$ cat config.mk
export PLATFORM = ihp-sg13g2
export DESIGN_NAME = ghost_mover_flat
export DESIGN_NICKNAME = d
export VERILOG_FILES = /design/src/rtl/ghost_mover_pkg.sv /design/src/rtl/ghost_mover_if.sv /design/src/rtl/ghost_mover_tick_divider.sv /design/src/rtl/ghost_mover.sv /design/src/flat_wrapper.sv
export SDC_FILE = /design/constraint.sdc
export NUM_CORES = 1
export LEC_CHECK = 0
export ABC_AREA = 1
export ABC_CLOCK_PERIOD_IN_PS = 1800
export BUFFER_PORTS_ARGS = -buffer_cell sg13g2_buf_2
export CAP_MARGIN = 20
export CORE_AREA = 20 20 263 266
export CTS_CLUSTER_SIZE = 5
export DETAILED_ROUTE_END_ITERATION = 7
export DIE_AREA = 0 0 283 286
export PLACE_DENSITY = 0.73
export SLEW_MARGIN = 10
export SYNTH_ARGS = -nofsm -noshare
export SYNTH_HDL_FRONTEND = slang
export SYNTH_SLANG_ARGS = --single-unit
$ cat constraint.sdc
create_clock -name clk -period 1.8 [get_ports clk]
set_input_delay 0.09 -clock clk [delete_from_list [all_inputs] [get_ports clk]]
set_output_delay 0.09 -clock clk [all_outputs]
set_load 0.1 [all_outputs]
$ cat src/rtl/ghost_mover_pkg.sv
// Shared screen geometry, tile grid and FSM encoding for the ghost position-commit stage.
package ghost_mover_pkg;

  localparam int WIDTH        = 640;
  localparam int HEIGHT       = 480;
  localparam int TILE_COL_NUM = 32;
  localparam int TILE_ROW_NUM = 24;
  localparam int XW           = $clog2(WIDTH);
  localparam int YW           = $clog2(HEIGHT);
  localparam int NUM_TILES    = TILE_ROW_NUM * TILE_COL_NUM;
  localparam int TILE_IDX_W   = $clog2(NUM_TILES);

  typedef enum logic [1:0] {
    DIR_UP    = 2'd0,
    DIR_DOWN  = 2'd1,
    DIR_LEFT  = 2'd2,
    DIR_RIGHT = 2'd3
  } dir_t;

  typedef enum logic [2:0] {
    GM_WAIT   = 3'd0,
    GM_SAMPLE = 3'd1,
    GM_CHECK  = 3'd2,
    GM_COMMIT = 3'd3,
    GM_HALT   = 3'd4
  } gm_state_t;

  // A tile outside the map reads as a wall so a stray row/col can never be committed.
  function automatic logic wall_at(input logic [NUM_TILES-1:0] walls,
                                   input logic [YW-1:0]        row,
                                   input logic [XW-1:0]        col);
    logic [31:0] idx;
    idx = 32'(row) * 32'(TILE_COL_NUM) + 32'(col);
    if (idx < 32'(NUM_TILES)) return walls[idx[TILE_IDX_W-1:0]];
    return 1'b1;
  endfunction

endpackage

$ cat src/rtl/ghost_mover_if.sv
// Signal bundle between the ghost controller / game logic (master) and ghost_mover (slave).
interface ghost_mover_if;
  import ghost_mover_pkg::*;

  // No valid/ready pair here: next_x/next_y are level inputs sampled on the internal
  // tick, and step_done/blocked are single-cycle result pulses that are never both high.
  logic                 enable;
  logic [XW-1:0]        next_x;
  logic [YW-1:0]        next_y;
  logic [NUM_TILES-1:0] tilemap_walls;
  logic [XW-1:0]        pac_x;
  logic [YW-1:0]        pac_y;
  logic [XW-1:0]        x;
  logic [YW-1:0]        y;
  logic                 step_done;
  logic                 blocked;
  logic                 caught;

  modport master (
    output enable, next_x, next_y, tilemap_walls, pac_x, pac_y,
    input  x, y, step_done, blocked, caught
  );

  modport slave (
    input  enable, next_x, next_y, tilemap_walls, pac_x, pac_y,
    output x, y, step_done, blocked, caught
  );
endinterface

$ cat src/rtl/ghost_mover_tick_divider.sv
// Free-running step pacer: one-cycle tick every DIV enabled cycles; holds while disabled.
module tick_divider #(
  parameter int DIV = 4
) (
  input  logic clk,
  input  logic reset,
  input  logic enable,
  output logic tick
);

  localparam int CW = (DIV > 1) ? $clog2(DIV) : 1;

  logic [CW-1:0] count;

  always_ff @(posedge clk) begin
    if (!reset) begin
      count <= '0;
    end else if (enable) begin
      count <= (count == CW'(DIV - 1)) ? '0 : count + CW'(1);
    end
  end

  assign tick = enable && (count == CW'(DIV - 1));

endmodule

$ cat src/rtl/ghost_mover.sv
// Ghost position-commit stage: samples the controller's proposal each tick, rejects
// off-screen or walled targets, commits legal moves and latches Pac-Man contact.
module ghost_mover
  import ghost_mover_pkg::*;
#(
  parameter int TICK_DIV = 12500000,
  parameter int START_X  = 20,
  parameter int START_Y  = 320,
  parameter int TILE     = 20,
  parameter int MAX_X    = 620,
  parameter int MAX_Y    = 460
) (
  input  logic               clk,
  input  logic               reset,
  ghost_mover_if.slave       bus,
  output gm_state_t          state
);

  logic          tick;
  logic          count_en;
  logic [XW-1:0] px;
  logic [YW-1:0] py;
  logic [XW-1:0] col;
  logic [YW-1:0] row;
  logic          hit_pac;
  logic          illegal;
  logic          at_pac;

  // Pacing only advances while idle, so an in-flight step never loses a tick slot.
  assign count_en = bus.enable && (state == GM_WAIT);

  tick_divider #(.DIV(TICK_DIV)) u_tick (
    .clk    (clk),
    .reset  (reset),
    .enable (count_en),
    .tick   (tick)
  );

  // Anything above MAX also covers a controller that subtracted past zero and wrapped.
  assign illegal = (32'(px) > 32'(MAX_X)) ||
                   (32'(py) > 32'(MAX_Y)) ||
                   wall_at(bus.tilemap_walls, row, col);

  assign at_pac = (bus.x == bus.pac_x) && (bus.y == bus.pac_y);

  always_ff @(posedge clk) begin
    if (!reset) begin
      state         <= GM_WAIT;
      bus.x         <= XW'(START_X);
      bus.y         <= YW'(START_Y);
      bus.step_done <= 1'b0;
      bus.blocked   <= 1'b0;
      bus.caught    <= 1'b0;
      px            <= '0;
      py            <= '0;
      col           <= '0;
      row           <= '0;
      hit_pac       <= 1'b0;
    end else begin
      bus.step_done <= 1'b0;
      bus.blocked   <= 1'b0;
      unique case (state)
        GM_WAIT: begin
          if (at_pac) begin
            bus.caught <= 1'b1;
            state      <= GM_HALT;
          end else if (tick) begin
            state <= GM_SAMPLE;
          end
        end
        GM_SAMPLE: begin
          px    <= bus.next_x;
          py    <= bus.next_y;
          col   <= XW'(32'(bus.next_x) / 32'(TILE));
          row   <= YW'(32'(bus.next_y) / 32'(TILE));
          state <= GM_CHECK;
        end
        GM_CHECK: begin
          hit_pac <= (px == bus.pac_x) && (py == bus.pac_y);
          if (illegal) begin
            bus.blocked <= 1'b1;
            state       <= GM_WAIT;
          end else begin
            state <= GM_COMMIT;
          end
        end
        GM_COMMIT: begin
          bus.x         <= px;
          bus.y         <= py;
          bus.step_done <= 1'b1;
          state         <= hit_pac ? GM_HALT : GM_WAIT;
        end
        GM_HALT: begin
          bus.caught <= 1'b1;
        end
        default: state <= GM_WAIT;
      endcase
    end
  end

endmodule

$ cat src/flat_wrapper.sv
// flat-port wrapper written by rule: the top's interface ports become plain ports
module ghost_mover_flat import ghost_mover_pkg::*;
#(
  parameter int TICK_DIV = 12500000,
  parameter int START_X  = 20,
  parameter int START_Y  = 320,
  parameter int TILE     = 20,
  parameter int MAX_X    = 620,
  parameter int MAX_Y    = 460
)
  (clk, reset, state, bus_enable, bus_next_x, bus_next_y, bus_tilemap_walls, bus_pac_x, bus_pac_y, bus_x, bus_y, bus_step_done, bus_blocked, bus_caught);
  ghost_mover_if bus_i ();
  input  logic clk;
  input  logic reset;
  output gm_state_t state;
  input wire logic [$bits(bus_i.enable)-1:0] bus_enable;
  input wire logic [$bits(bus_i.next_x)-1:0] bus_next_x;
  input wire logic [$bits(bus_i.next_y)-1:0] bus_next_y;
  input wire logic [$bits(bus_i.tilemap_walls)-1:0] bus_tilemap_walls;
  input wire logic [$bits(bus_i.pac_x)-1:0] bus_pac_x;
  input wire logic [$bits(bus_i.pac_y)-1:0] bus_pac_y;
  output wire logic [$bits(bus_i.x)-1:0] bus_x;
  output wire logic [$bits(bus_i.y)-1:0] bus_y;
  output wire logic [$bits(bus_i.step_done)-1:0] bus_step_done;
  output wire logic [$bits(bus_i.blocked)-1:0] bus_blocked;
  output wire logic [$bits(bus_i.caught)-1:0] bus_caught;
  assign bus_i.enable = bus_enable;
  assign bus_i.next_x = bus_next_x;
  assign bus_i.next_y = bus_next_y;
  assign bus_i.tilemap_walls = bus_tilemap_walls;
  assign bus_i.pac_x = bus_pac_x;
  assign bus_i.pac_y = bus_pac_y;
  assign bus_x = bus_i.x;
  assign bus_y = bus_i.y;
  assign bus_step_done = bus_i.step_done;
  assign bus_blocked = bus_i.blocked;
  assign bus_caught = bus_i.caught;
  ghost_mover #(.TICK_DIV(TICK_DIV), .START_X(START_X), .START_Y(START_Y), .TILE(TILE), .MAX_X(MAX_X), .MAX_Y(MAX_Y)) u_core (.clk(clk), .reset(reset), .bus(bus_i), .state(state));
endmodule
==> results of run 1 <==
## cell usage after synthesis
cell type    n  share of area
and2_1       2        0.00078
nand2b_1   227          0.088
nand2_2     26          0.012
nand4_1      8         0.0037
nor3_1      47          0.018
nor3_2       2         0.0014
nand3b_1    10         0.0054
o21ai_1    267           0.10
buf_4       35          0.022
xnor2_1     19          0.012
mux2_1       4         0.0031
or2_1        2        0.00078
or2_2        1        0.00047
xor2_1      18          0.011
nor2b_1     14         0.0054
buf_1       43          0.013
nand2_1    200          0.062
buf_8       20          0.020
inv_4        2        0.00093
nor4_1       4         0.0019
nor2b_2      2         0.0011
a21oi_2      4         0.0025
and3_1       2         0.0011
buf_2      100          0.039
tiehi        1        0.00031
nor2_2      17         0.0079
a221oi_1    14         0.0087
dfrbpq_1    80           0.17
inv_1      251          0.058
nand3_1    432           0.17
a22oi_1     14         0.0065
a21o_1      22          0.012
nor2_1      71          0.022
a21oi_1    302           0.12
inv_2        4         0.0012
## metal layers
| layer | GRT usage | wire [um] | share of wire | up-vias |
|---|---|---|---|---|
| Metal3 | 0.2945 | 53830 | 0.45 | 1390 |
| Metal2 | 0.4280 | 52870 | 0.44 | 9953 |
| Metal1 | - | - | - | 9916 |
| Metal4 | 0.02449 | 11270 | 0.095 | 74 |
| Metal5 | 0.004649 | 1238 | 0.010 | - |
## critical path, stage by stage, from the launching register on
cell and delay, ps:
dfrbpq_2 250, buf_8 110, buf_16 80, buf_8 90, buf_2 90, a21oi_1 40, o21ai_1 80, nand3_1 190
nand3_1 100, nand3_1 120, nand3_1 70, nand3_1 90, nand3_1 50, nand2_1 70, a21oi_2 80, nand3_1 150
a21oi_1 100
## layout make-up
cell class                      instances  area, um^2  area share
Clock buffer                           17       749.3     0.02098
Inverter                              257        1426     0.03992
Multi-Input combinational cell       1731       15990      0.4476
Sequential cell                        80        3923      0.1098
Tie cell                               80       580.6     0.01625
Timing Repair Buffer                 1259       13060      0.3655
## registers in the layout (all words and copies together) (netlist names)
name / count
u_core.bus.blocked: 1
u_core.col: 6
u_core.px: 10
u_core.bus.x: 10
u_core.state: 3
u_core.py: 9
u_core.bus.step_done: 1
u_core.bus.y: 9
u_core.row: 5
u_core.u_tick.count: 24
u_core.bus.caught: 1
u_core.hit_pac: 1
## cells in the final DEF (no fill, tap or decap), types with 22 or more instances in the layout
cell and instances:
nand2_1 199, nor3_1 39, a21oi_1 282, nand2_2 27
buf_8 93, inv_1 250, nand3_1 432, a21o_1 22
buf_4 40, buf_2 921, nor2_1 71, buf_1 191
tiehi 80, nand2b_1 227, dfrbpq_1 78, o21ai_1 267
a21oi_2 24, buf_16 27
## power groups by stage
| stage | Clock [uW] | Combinational (uW) | Sequential [uW] |
|---|---|---|---|
| 3_5_place_dp | 0 | 1270 | 2420 |
| 5_1_grt | 1990 | 1410 | 2400 |
| 4_1_cts | 1930 | 1280 | 2400 |
| 3_3_place_gp | 0 | 1240 | 2420 |
| 2_1_floorplan | 0 | 495 | 2420 |
| 6_report | 1910 | 1320 | 2400 |
## logic make-up (layout without fill, tap and decap cells)
group / Yosys count / after routing / share of synthesized area
XOR/XNOR: 37 / 37 / 0.02299
flip-flops: 80 / 80 / 0.1678
buffers and inverters: 455 / 1533 / 0.1548
multiplexers: 4 / 4 / 0.003107
AND/OR/NAND/NOR: 1067 / 1067 / 0.4004
other: 1 / 80 / 0.0003107
AO/OA/AOI/OAI: 623 / 623 / 0.2506
## per-stage QoR
step	hold slack, ps	worst slack [ps]	total power [uW]	utilization	TNS (ps)
CTS	3.346	-94.05	5609	0.6030	-228.3
global route	7.949	-234.4	5805	0.6092	-654.0
detailed placement	301.8	-554.5	3690	0.5815	-1551
finish	17.34	-117.4	5629	0.6092	-307.9
global placement	295.2	-139.1	3663	0.5809	-383.5
floorplan	199.9	263.2	2918	-	0
## path summary, 6_finish.rpt
kind / start / to / slack, ps / depth (start not counted)
setup / recovery: u_core.col[2] / u_core.state[1] / -120 / 16
hold reg to reg: u_core.u_tick.count[2] / u_core.u_tick.count[2] / 310 / 2
hold / removal: bus_next_y[8] / u_core.py[8] / 20 / 3
setup reg to reg: u_core.col[2] / u_core.state[1] / -120 / 16
## repair_timing
item	4_1_cts	5_1_grt
hold buffers	3	1
pin swaps	58	60
setup endpoints to repair	3	7
gates resized for setup	78	45
setup buffers	2	5
hold endpoints to repair	3	1
==> flow_metrics.env, run 1 <==
export IMPL_outcome="finished with violations"
export IMPL_violations="max-fanout violations, negative setup slack"
export IMPL_cp_start_kind="flop"
export IMPL_vias=21333
export IMPL_layout_drive_gt1_share=0.3420
export IMPL_ioPinCount=834
export IMPL_core_area_um2=58640
export IMPL_area_delta_synth_final_pct=52.92
export IMPL_place_inst=3400
export IMPL_synth_distinct_cells=35
export IMPL_grt_pass1_vias=20137
export IMPL_hold_viol_final=0
export IMPL_final_min_clock_period_ps=1917
export IMPL_die_h_um=286
export IMPL_clkPwrFrac=0.339
export IMPL_n_tap_cell=0
export IMPL_avgSynthCellArea_um2=10.31
export IMPL_max_slew_worst_pin_slew_ps=369.5
export IMPL_io_buffer_count=833
export IMPL_net_switching_power_uw=1161
export IMPL_viasPerCell=6.230
export IMPL_h_tree_depth=4
export IMPL_max_slew_margin=0.8527
export IMPL_crit_fanout=8
export IMPL_first_pass_iters=7
export IMPL_cts_root_buf="buf_8"
export IMPL_fin_area_um2=35730
export IMPL_wirelength_mm=119.2
export IMPL_max_freq_ghz=0.5215
export IMPL_insertedDiodeCount=0
export IMPL_peakVddDrop_uv=9716
export IMPL_synth_seq_area_share=0.1678
export IMPL_pwr_share_seq=0.427
export IMPL_drt_first_iter_violations=2033
export IMPL_skew_ps=4.589
export IMPL_cp_end_kind="flop"
export IMPL_numCtsBuffers=17
export IMPL_required_ps=1970
export IMPL_path_class="reg -> reg"
export IMPL_power_density_nw_per_um2=157.6
export IMPL_fillers=3447
export IMPL_clockBufferDepth=2
export IMPL_maxCapViolations=0
export IMPL_grt_pass1_wl_mm=163.9
export IMPL_worst_slack_ps=-117.4
export IMPL_hp_class="in -> reg"
export IMPL_drt_wirelength_per_cell_um=34.82
export IMPL_finalMaxSlewViolations=0
export IMPL_netlist_area_um2=23360
export IMPL_dpl_cell_area_um2=34100
export IMPL_fanout_violations=1
export IMPL_die_w_um=283
export IMPL_synth_seq_cells=80
export IMPL_p_int_uw=4466
export IMPL_critPathArrivalTime_ps=2080
export IMPL_clock_latency_ps=300
export IMPL_syn_inst=2267
export IMPL_antenna_found_initial=0
export IMPL_place_congestion=0.7604
export IMPL_grt_max_degree=17
export IMPL_start_util=0.3984
export IMPL_p_comb_frac=0.234
export IMPL_swShare=0.2062
export IMPL_nets=4235
export IMPL_cts_tree="built"
export IMPL_timing_final_crit_share=1.065
export IMPL_grt_overflow=0
export IMPL_ant_nets=0
export IMPL_yosysWarnings=1
export IMPL_p_leak_uw=1.670
export IMPL_drc=0
export IMPL_clock_sinks=80
export IMPL_rsz0062_at_grt="true"
export IMPL_die_area_um2=80940
export IMPL_instances_no_fill=3424
export IMPL_clkTransAtPathRegs_ps=30
export IMPL_grt_total_usage=0.1838
export IMPL_setup_viol=3
export IMPL_row_count=64
export IMPL_post_dp_hpwl_mm=106.6
(Power assumes the default switching activity.)
==> run 2, diff against run 1 <==
Settings changed: ABC_CLOCK_PERIOD_IN_PS 1800 to 1700, BUFFER_PORTS_ARGS -buffer_cell sg13g2_buf_2 to unset, DONT_BUFFER_PORTS set to 1, PLACE_DENSITY 0.73 to 0.59.
Clock period 1.8 ns to 1.7 ns, I/O delays scaled along.
==> flow_metrics.env, run 2 (synthesized netlist as in run 1, its figures left out) <==
export IMPL_outcome="finished with violations"
export IMPL_violations="max-fanout violations, negative setup slack"
export IMPL_drc=0
export IMPL_clkTransAtPathRegs_ps=30
export IMPL_critPathArrivalTime_ps=2090
export IMPL_path_cells="buf_8 -> inv_16 -> buf_16 -> buf_16 -> buf_1 -> a21oi_2 -> o21ai_1 -> nand3_1 -> nand3b_1 -> nand3_1 -> nand2_1 -> o21ai_1 -> nand2b_1 -> nand3_1 -> nand3_1 -> nand3_1 -> buf_1 -> a21oi_2"
export IMPL_clockBufferDepth=2
export IMPL_rsz0062_at_grt="true"
export IMPL_die_h_um=286
export IMPL_fanout_violations=1
export IMPL_max_freq_ghz=0.5233
export IMPL_place_congestion=0.7515
export IMPL_fillers=3730
export IMPL_p_leak_uw=2.003
export IMPL_final_common_cell="nand3_1"
export IMPL_critPathTopFamily="simple AND/OR/NAND/NOR gates"
export IMPL_cts_root_buf="buf_8"
export IMPL_finalMaxSlewViolations=0
export IMPL_ant_nets=0
export IMPL_layout_common_cells="432 x nand3_1, 283 x a21oi_1, 267 x o21ai_1"
export IMPL_cp_start_kind="flop"
export IMPL_timing_final_crit_share=1.124
export IMPL_power_density_nw_per_um2=183.4
export IMPL_die_area_um2=80940
export IMPL_slowest_stage="dfrbpq_2"
export IMPL_first_pass_iters=5
export IMPL_top_regs="u_core.u_tick.count x24, u_core.bus.x x10, u_core.px x10"
export IMPL_grt_pass1_vias=16937
export IMPL_viasPerCell=6.735
export IMPL_maxCapViolations=0
export IMPL_worstPathBufferInverterCount=6
export IMPL_n_tap_cell=0
export IMPL_grt_overflow=0
export IMPL_grt_pass1_wl_mm=143.7
export IMPL_clock_sinks=80
export IMPL_max_slew_margin=0.7978
export IMPL_cts_tree="built"
export IMPL_vias=17908
export IMPL_grt_max_degree=47
export IMPL_antenna_found_initial=1
export IMPL_core_area_um2=58640
export IMPL_ioPinCount=834
export IMPL_cp_end_kind="flop"
export IMPL_area_delta_synth_final_pct=24.11
export IMPL_io_buffer_count=0
export IMPL_final_min_clock_period_ps=1911
export IMPL_numCtsBuffers=17
export IMPL_dpl_cell_area_um2=26830
export IMPL_worst_slack_ps=-210.9
export IMPL_cp_common_cell="nand3_1"
export IMPL_hp_class="in -> reg"
export IMPL_setup_viol=3
export IMPL_slowest_delay_ps=220
export IMPL_start_util=0.3984
export IMPL_fin_util=0.4944
export IMPL_h_tree_depth=4
export IMPL_crit_fanout=7
export IMPL_max_slew_worst_pin_slew_ps=507.0
export IMPL_required_ps=1880
export IMPL_post_dp_hpwl_mm=93.12
export IMPL_skew_ps=19.05
export IMPL_hold_viol_final=0
export IMPL_path_class="reg -> reg"
export IMPL_die_w_um=283
export IMPL_drt_first_iter_violations=1683
export IMPL_row_count=64
export IMPL_nets=3469
export IMPL_layout_drive_gt1_share=0.1287
export IMPL_largest_register_ff_count=24
export IMPL_wirelength_mm=106.0
export IMPL_clock_latency_ps=310
export IMPL_peakVddDrop_uv=7842
export IMPL_drt_wirelength_per_cell_um=39.88
export IMPL_regMostFlops="u_core.u_tick.count"
export IMPL_fin_area_um2=28990
export IMPL_grt_total_usage=0.1625
-- run 2: cell count changes in the layout (fill, tap and decap cells not counted), moves of 4 or more --
cell,before,now
buf_1,191,246
buf_16,27,33
buf_2,921,82
buf_8,93,88
dlygate4sd3_1,4,22
nand2_1,199,195
nand2_2,27,31
nor2_1,71,66
nor2_2,17,22
-- run 2: layout make-up --
class | instances | area (um^2) | area share
clock buffers | 17 | 749.3 | 0.02584
inverters | 257 | 1442 | 0.04975
repair buffers | 493 | 6278 | 0.2165
flip-flops and latches | 80 | 3928 | 0.1355
diodes | 1 | 5.443 | 0.0001877
multi-input cells | 1731 | 16010 | 0.5522
tie cells | 80 | 580.6 | 0.02003
-- run 2: per-stage QoR --
stage / setup slack (ps) / setup TNS (ps) / total power [uW] / instances / hold slack, ps
after floorplan: 163.2 / 0 / 3090 / 2346 / 194.9
after global placement: -262.0 / -758.0 / 3221 / 2588 / 214.1
final: -210.9 / -611.0 / 5316 / 2659 / 14.44
after CTS: -202.7 / -592.0 / 5305 / 2636 / 4.432
after detailed placement: -537.1 / -1552 / 3234 / 2597 / 210.2
after global routing: -328.6 / -1100 / 5483 / 2659 / 17.73
-- run 2: layer usage --
metal   track usage  vias to the layer above  wire, um
Metal1            -                     8365         -
Metal2       0.3792                     8399     48230
Metal3       0.2640                     1117     48700
Metal4      0.01944                       27      8672
Metal5     0.001522                        -       421
-- run 2: final timing paths --
path / from / to / slack [ps] / cells past startpoint
setup / recovery: u_core.col[2] / u_core.bus.blocked / -210 / 18
hold / removal: bus_next_y[2] / u_core.row[0] / 10 / 4
setup reg to reg: u_core.col[2] / u_core.bus.blocked / -210 / 18
hold reg to reg: u_core.u_tick.count[4] / u_core.u_tick.count[4] / 310 / 2
-- run 2: power breakdown --
group	switching [uW]	total, uW	internal (uW)
logic	407	749	342
registers	2.43	2540	2540
clock network	611	2020	1410
total	1020	5320	4290
-- run 2: timing repair --
action | in CTS | in global routing
resized for setup | 49 | 78
hold endpoints to repair | 52 | 1
hold buffers | 21 | 1
pin swaps | 27 | 82
setup endpoints to repair | 3 | 11
setup buffers | 5 | 16
-- run 2: worst register-to-register path, stage by stage (launching register included) --
cell and delay, ps:
dfrbpq_2 220, buf_8 100, inv_16 40, buf_16 80, buf_16 70, buf_1 110, a21oi_2 80, o21ai_1 60
nand3_1 50, nand3b_1 120, nand3_1 80, nand2_1 50, o21ai_1 140, nand2b_1 110, nand3_1 90, nand3_1 60
nand3_1 150, buf_1 110, a21oi_2 60
==> run 3, diff against run 2 <==
Settings changed: ABC_AREA 1 to unset, ABC_CLOCK_PERIOD_IN_PS 1700 to 2100, CORE_AREA 20 20 263 266 to 20 20 264 267, DIE_AREA 0 0 283 286 to 0 0 284 287, PLACE_DENSITY 0.59 to 0.52.
Clock period 1.7 ns to 2.1 ns, I/O delays scaled along.
==> flow_metrics.env, run 3 <==
export IMPL_outcome="finished with violations"
export IMPL_violations="negative hold slack, max-fanout violations"
export IMPL_synth_distinct_cells=34
export IMPL_maxCapViolations=0
export IMPL_yosysTopAreaCellShare=0.3560
export IMPL_die_w_um=284
export IMPL_r2r_cells=13
export IMPL_grt_overflow=0
export IMPL_holdPathStages=2
export IMPL_fanout_violations=1
export IMPL_die_h_um=287
export IMPL_n_tap_cell=0
export IMPL_ioPinCount=834
export IMPL_grt_pass1_vias=11246
export IMPL_synth_commonest_cells="196 x mux4_1, 121 x nand2_1, 80 x dfrbpq_1, 80 x nor2_1, 77 x a21oi_1"
export IMPL_numCtsBuffers=17
export IMPL_critPathArrivalTime_ps=2240
export IMPL_place_inst=1302
export IMPL_die_area_um2=81510
export IMPL_nets=2168
export IMPL_crit_fanout=8
export IMPL_drc=0
export IMPL_grt_pass1_wl_mm=112.0
export IMPL_ant_nets=0
export IMPL_regMostFlops="u_core.u_tick.count"
export IMPL_cp_start_kind="flop"
export IMPL_clock_latency_ps=290
export IMPL_final_common_cell="mux4_1"
export IMPL_hp_class="in -> reg"
export IMPL_max_freq_ghz=0.4835
export IMPL_clockBufferDepth=2
export IMPL_core_area_um2=58990
export IMPL_power_density_nw_per_um2=178.6
export IMPL_start_util=0.3556
export IMPL_insertedDiodeCount=0
export IMPL_layout_drive_gt1_share=0.08990
export IMPL_final_min_clock_period_ps=2068
export IMPL_vias=10677
export IMPL_peakVddDrop_uv=5257
export IMPL_drt_wirelength_per_cell_um=62.93
export IMPL_worst_slack_ps=31.96
export IMPL_yosysWarnings=1
export IMPL_layout_common_cells="196 x mux4_1, 132 x buf_1, 120 x nand2_1"
export IMPL_rsz0062_at_grt="true"
export IMPL_row_count=64
export IMPL_avgSynthCellArea_um2=18.08
export IMPL_p_leak_uw=2.372
export IMPL_path_class="reg -> reg"
export IMPL_setup_viol=0
export IMPL_clock_sinks=80
export IMPL_synth_seq_area_share=0.1868
export IMPL_grt_max_degree=18
export IMPL_area_delta_synth_final_pct=11.11
export IMPL_whs_ps=-2.818
export IMPL_max_slew_worst_pin_slew_ps=465.0
export IMPL_drt_first_iter_violations=670
export IMPL_hold_viol_final=1
export IMPL_syn_inst=1160
export IMPL_synth_seq_cells=80
export IMPL_ys_top_cells_by_area="mux4_1 36%, dfrbpq_1 19%, mux2_1 5.2%"
export IMPL_io_buffer_count=0
export IMPL_antenna_found_initial=5
export IMPL_synth_ff_type="dfrbpq_1"
export IMPL_skew_ps=7.028
export IMPL_viasPerCell=7.868
export IMPL_power_uw=4161
export IMPL_setup_tns_final_ps=0
export IMPL_yosysMostFrequentCell="mux4_1"
export IMPL_finalMaxSlewViolations=0
export IMPL_required_ps=2280
export IMPL_synth_top_cell_by_area="mux4_1"
export IMPL_clkTransAtPathRegs_ps=30
export IMPL_timing_final_crit_share=0.9848
export IMPL_cts_tree="built"
export IMPL_wirelength_mm=85.40
export IMPL_r2r_setup_slack_ps=30
export IMPL_top_regs="u_core.u_tick.count x24, u_core.bus.x x10, u_core.px x10"
export IMPL_instances_no_fill=1357
export IMPL_pre_cts_ws_ps=-387.6
export IMPL_post_dp_hpwl_mm=76.54
export IMPL_cts_root_buf="buf_8"
export IMPL_largest_register_ff_count=24
export IMPL_place_congestion=0.8277
export IMPL_grt_total_usage=0.1309
export IMPL_first_pass_iters=4
export IMPL_max_slew_margin=0.8145
export IMPL_netlist_area_um2=20980
export IMPL_cp_end_kind="flop"
export IMPL_h_tree_depth=4
[run 3: cells by family after synthesis]
logic type                synth area share
other                            0.0003460
xor gates and xnor gates           0.04913
muxes                               0.4079
DFF                                 0.1868
AOI/OAI and AO/OA                  0.09096
and+or+nand+nor                     0.1603
buffers and inverters               0.1045
[run 3: power by group]
group          total (uW)  internal (uW)  switching [uW]
clock                1660           1140             515
sequential           2060           2060            3.00
combinational         446            265             181
total                4160           3460             699
[run 3: path summary, 6_finish.rpt]
check                           from                 endpoint
max                    u_core.col[2]          u_core.state[1]
min                            reset            u_core.row[1]
max reg2reg            u_core.col[2]          u_core.state[1]
min reg2reg  u_core.u_tick.count[17]  u_core.u_tick.count[17]
[run 3: area by class of cell]
class | count | area, um^2
Clock buffer | 17 | 749.3
Fill cell | 3632 | 35680
Inverter | 21 | 119.8
Multi-Input combinational cell | 907 | 14910
Sequential cell | 80 | 3923
Tie cell | 80 | 580.6
Timing Repair Buffer | 252 | 3025
[run 3: per-stage QoR]
| stage | hold WS (ps) | util | cell area [um^2] |
|---|---|---|---|
| after global placement | 206.1 | 0.3672 | 21660 |
| after detailed placement | 207.4 | 0.3675 | 21680 |
| after CTS | 2.170 | 0.3930 | 23180 |
| after global routing | 31.43 | 0.3951 | 23310 |
| after floorplan | 210.8 | - | 21550 |
| final | -2.818 | 0.3951 | 23310 |
[run 3: critical path, stage by stage (launching register included)]
cell      delay, ps
dfrbpq_2        220
buf_16          100
buf_8           100
buf_8           100
buf_2           110
mux4_1          240
mux2_1          130
nor2_1          100
a21oi_1          60
a221oi_1        220
a221oi_1        150
a221oi_1        170
buf_2           140
a21o_1          100
[run 3: per-layer routing]
| layer | GRT usage | wire length, um | vias to the layer above |
|---|---|---|---|
| Metal1 | - | - | 4996 |
| Metal2 | 0.3021 | 42200 | 5294 |
| Metal3 | 0.2186 | 39370 | 375 |
| Metal4 | 0.01156 | 3563 | 12 |
| Metal5 | 0.001262 | 268 | - |
[run 3: repair_timing]
| item | 4_1_cts | 5_1_grt |
|---|---|---|
| pin swaps | 12 | 4 |
| gates cloned | 0 | 0 |
| setup endpoints to repair | 3 | 3 |
| setup buffers | 10 | 1 |
| hold buffers | 28 | 0 |
| resized for setup | 31 | 23 |
| endpoints found under the hold margin | 34 | 0 |
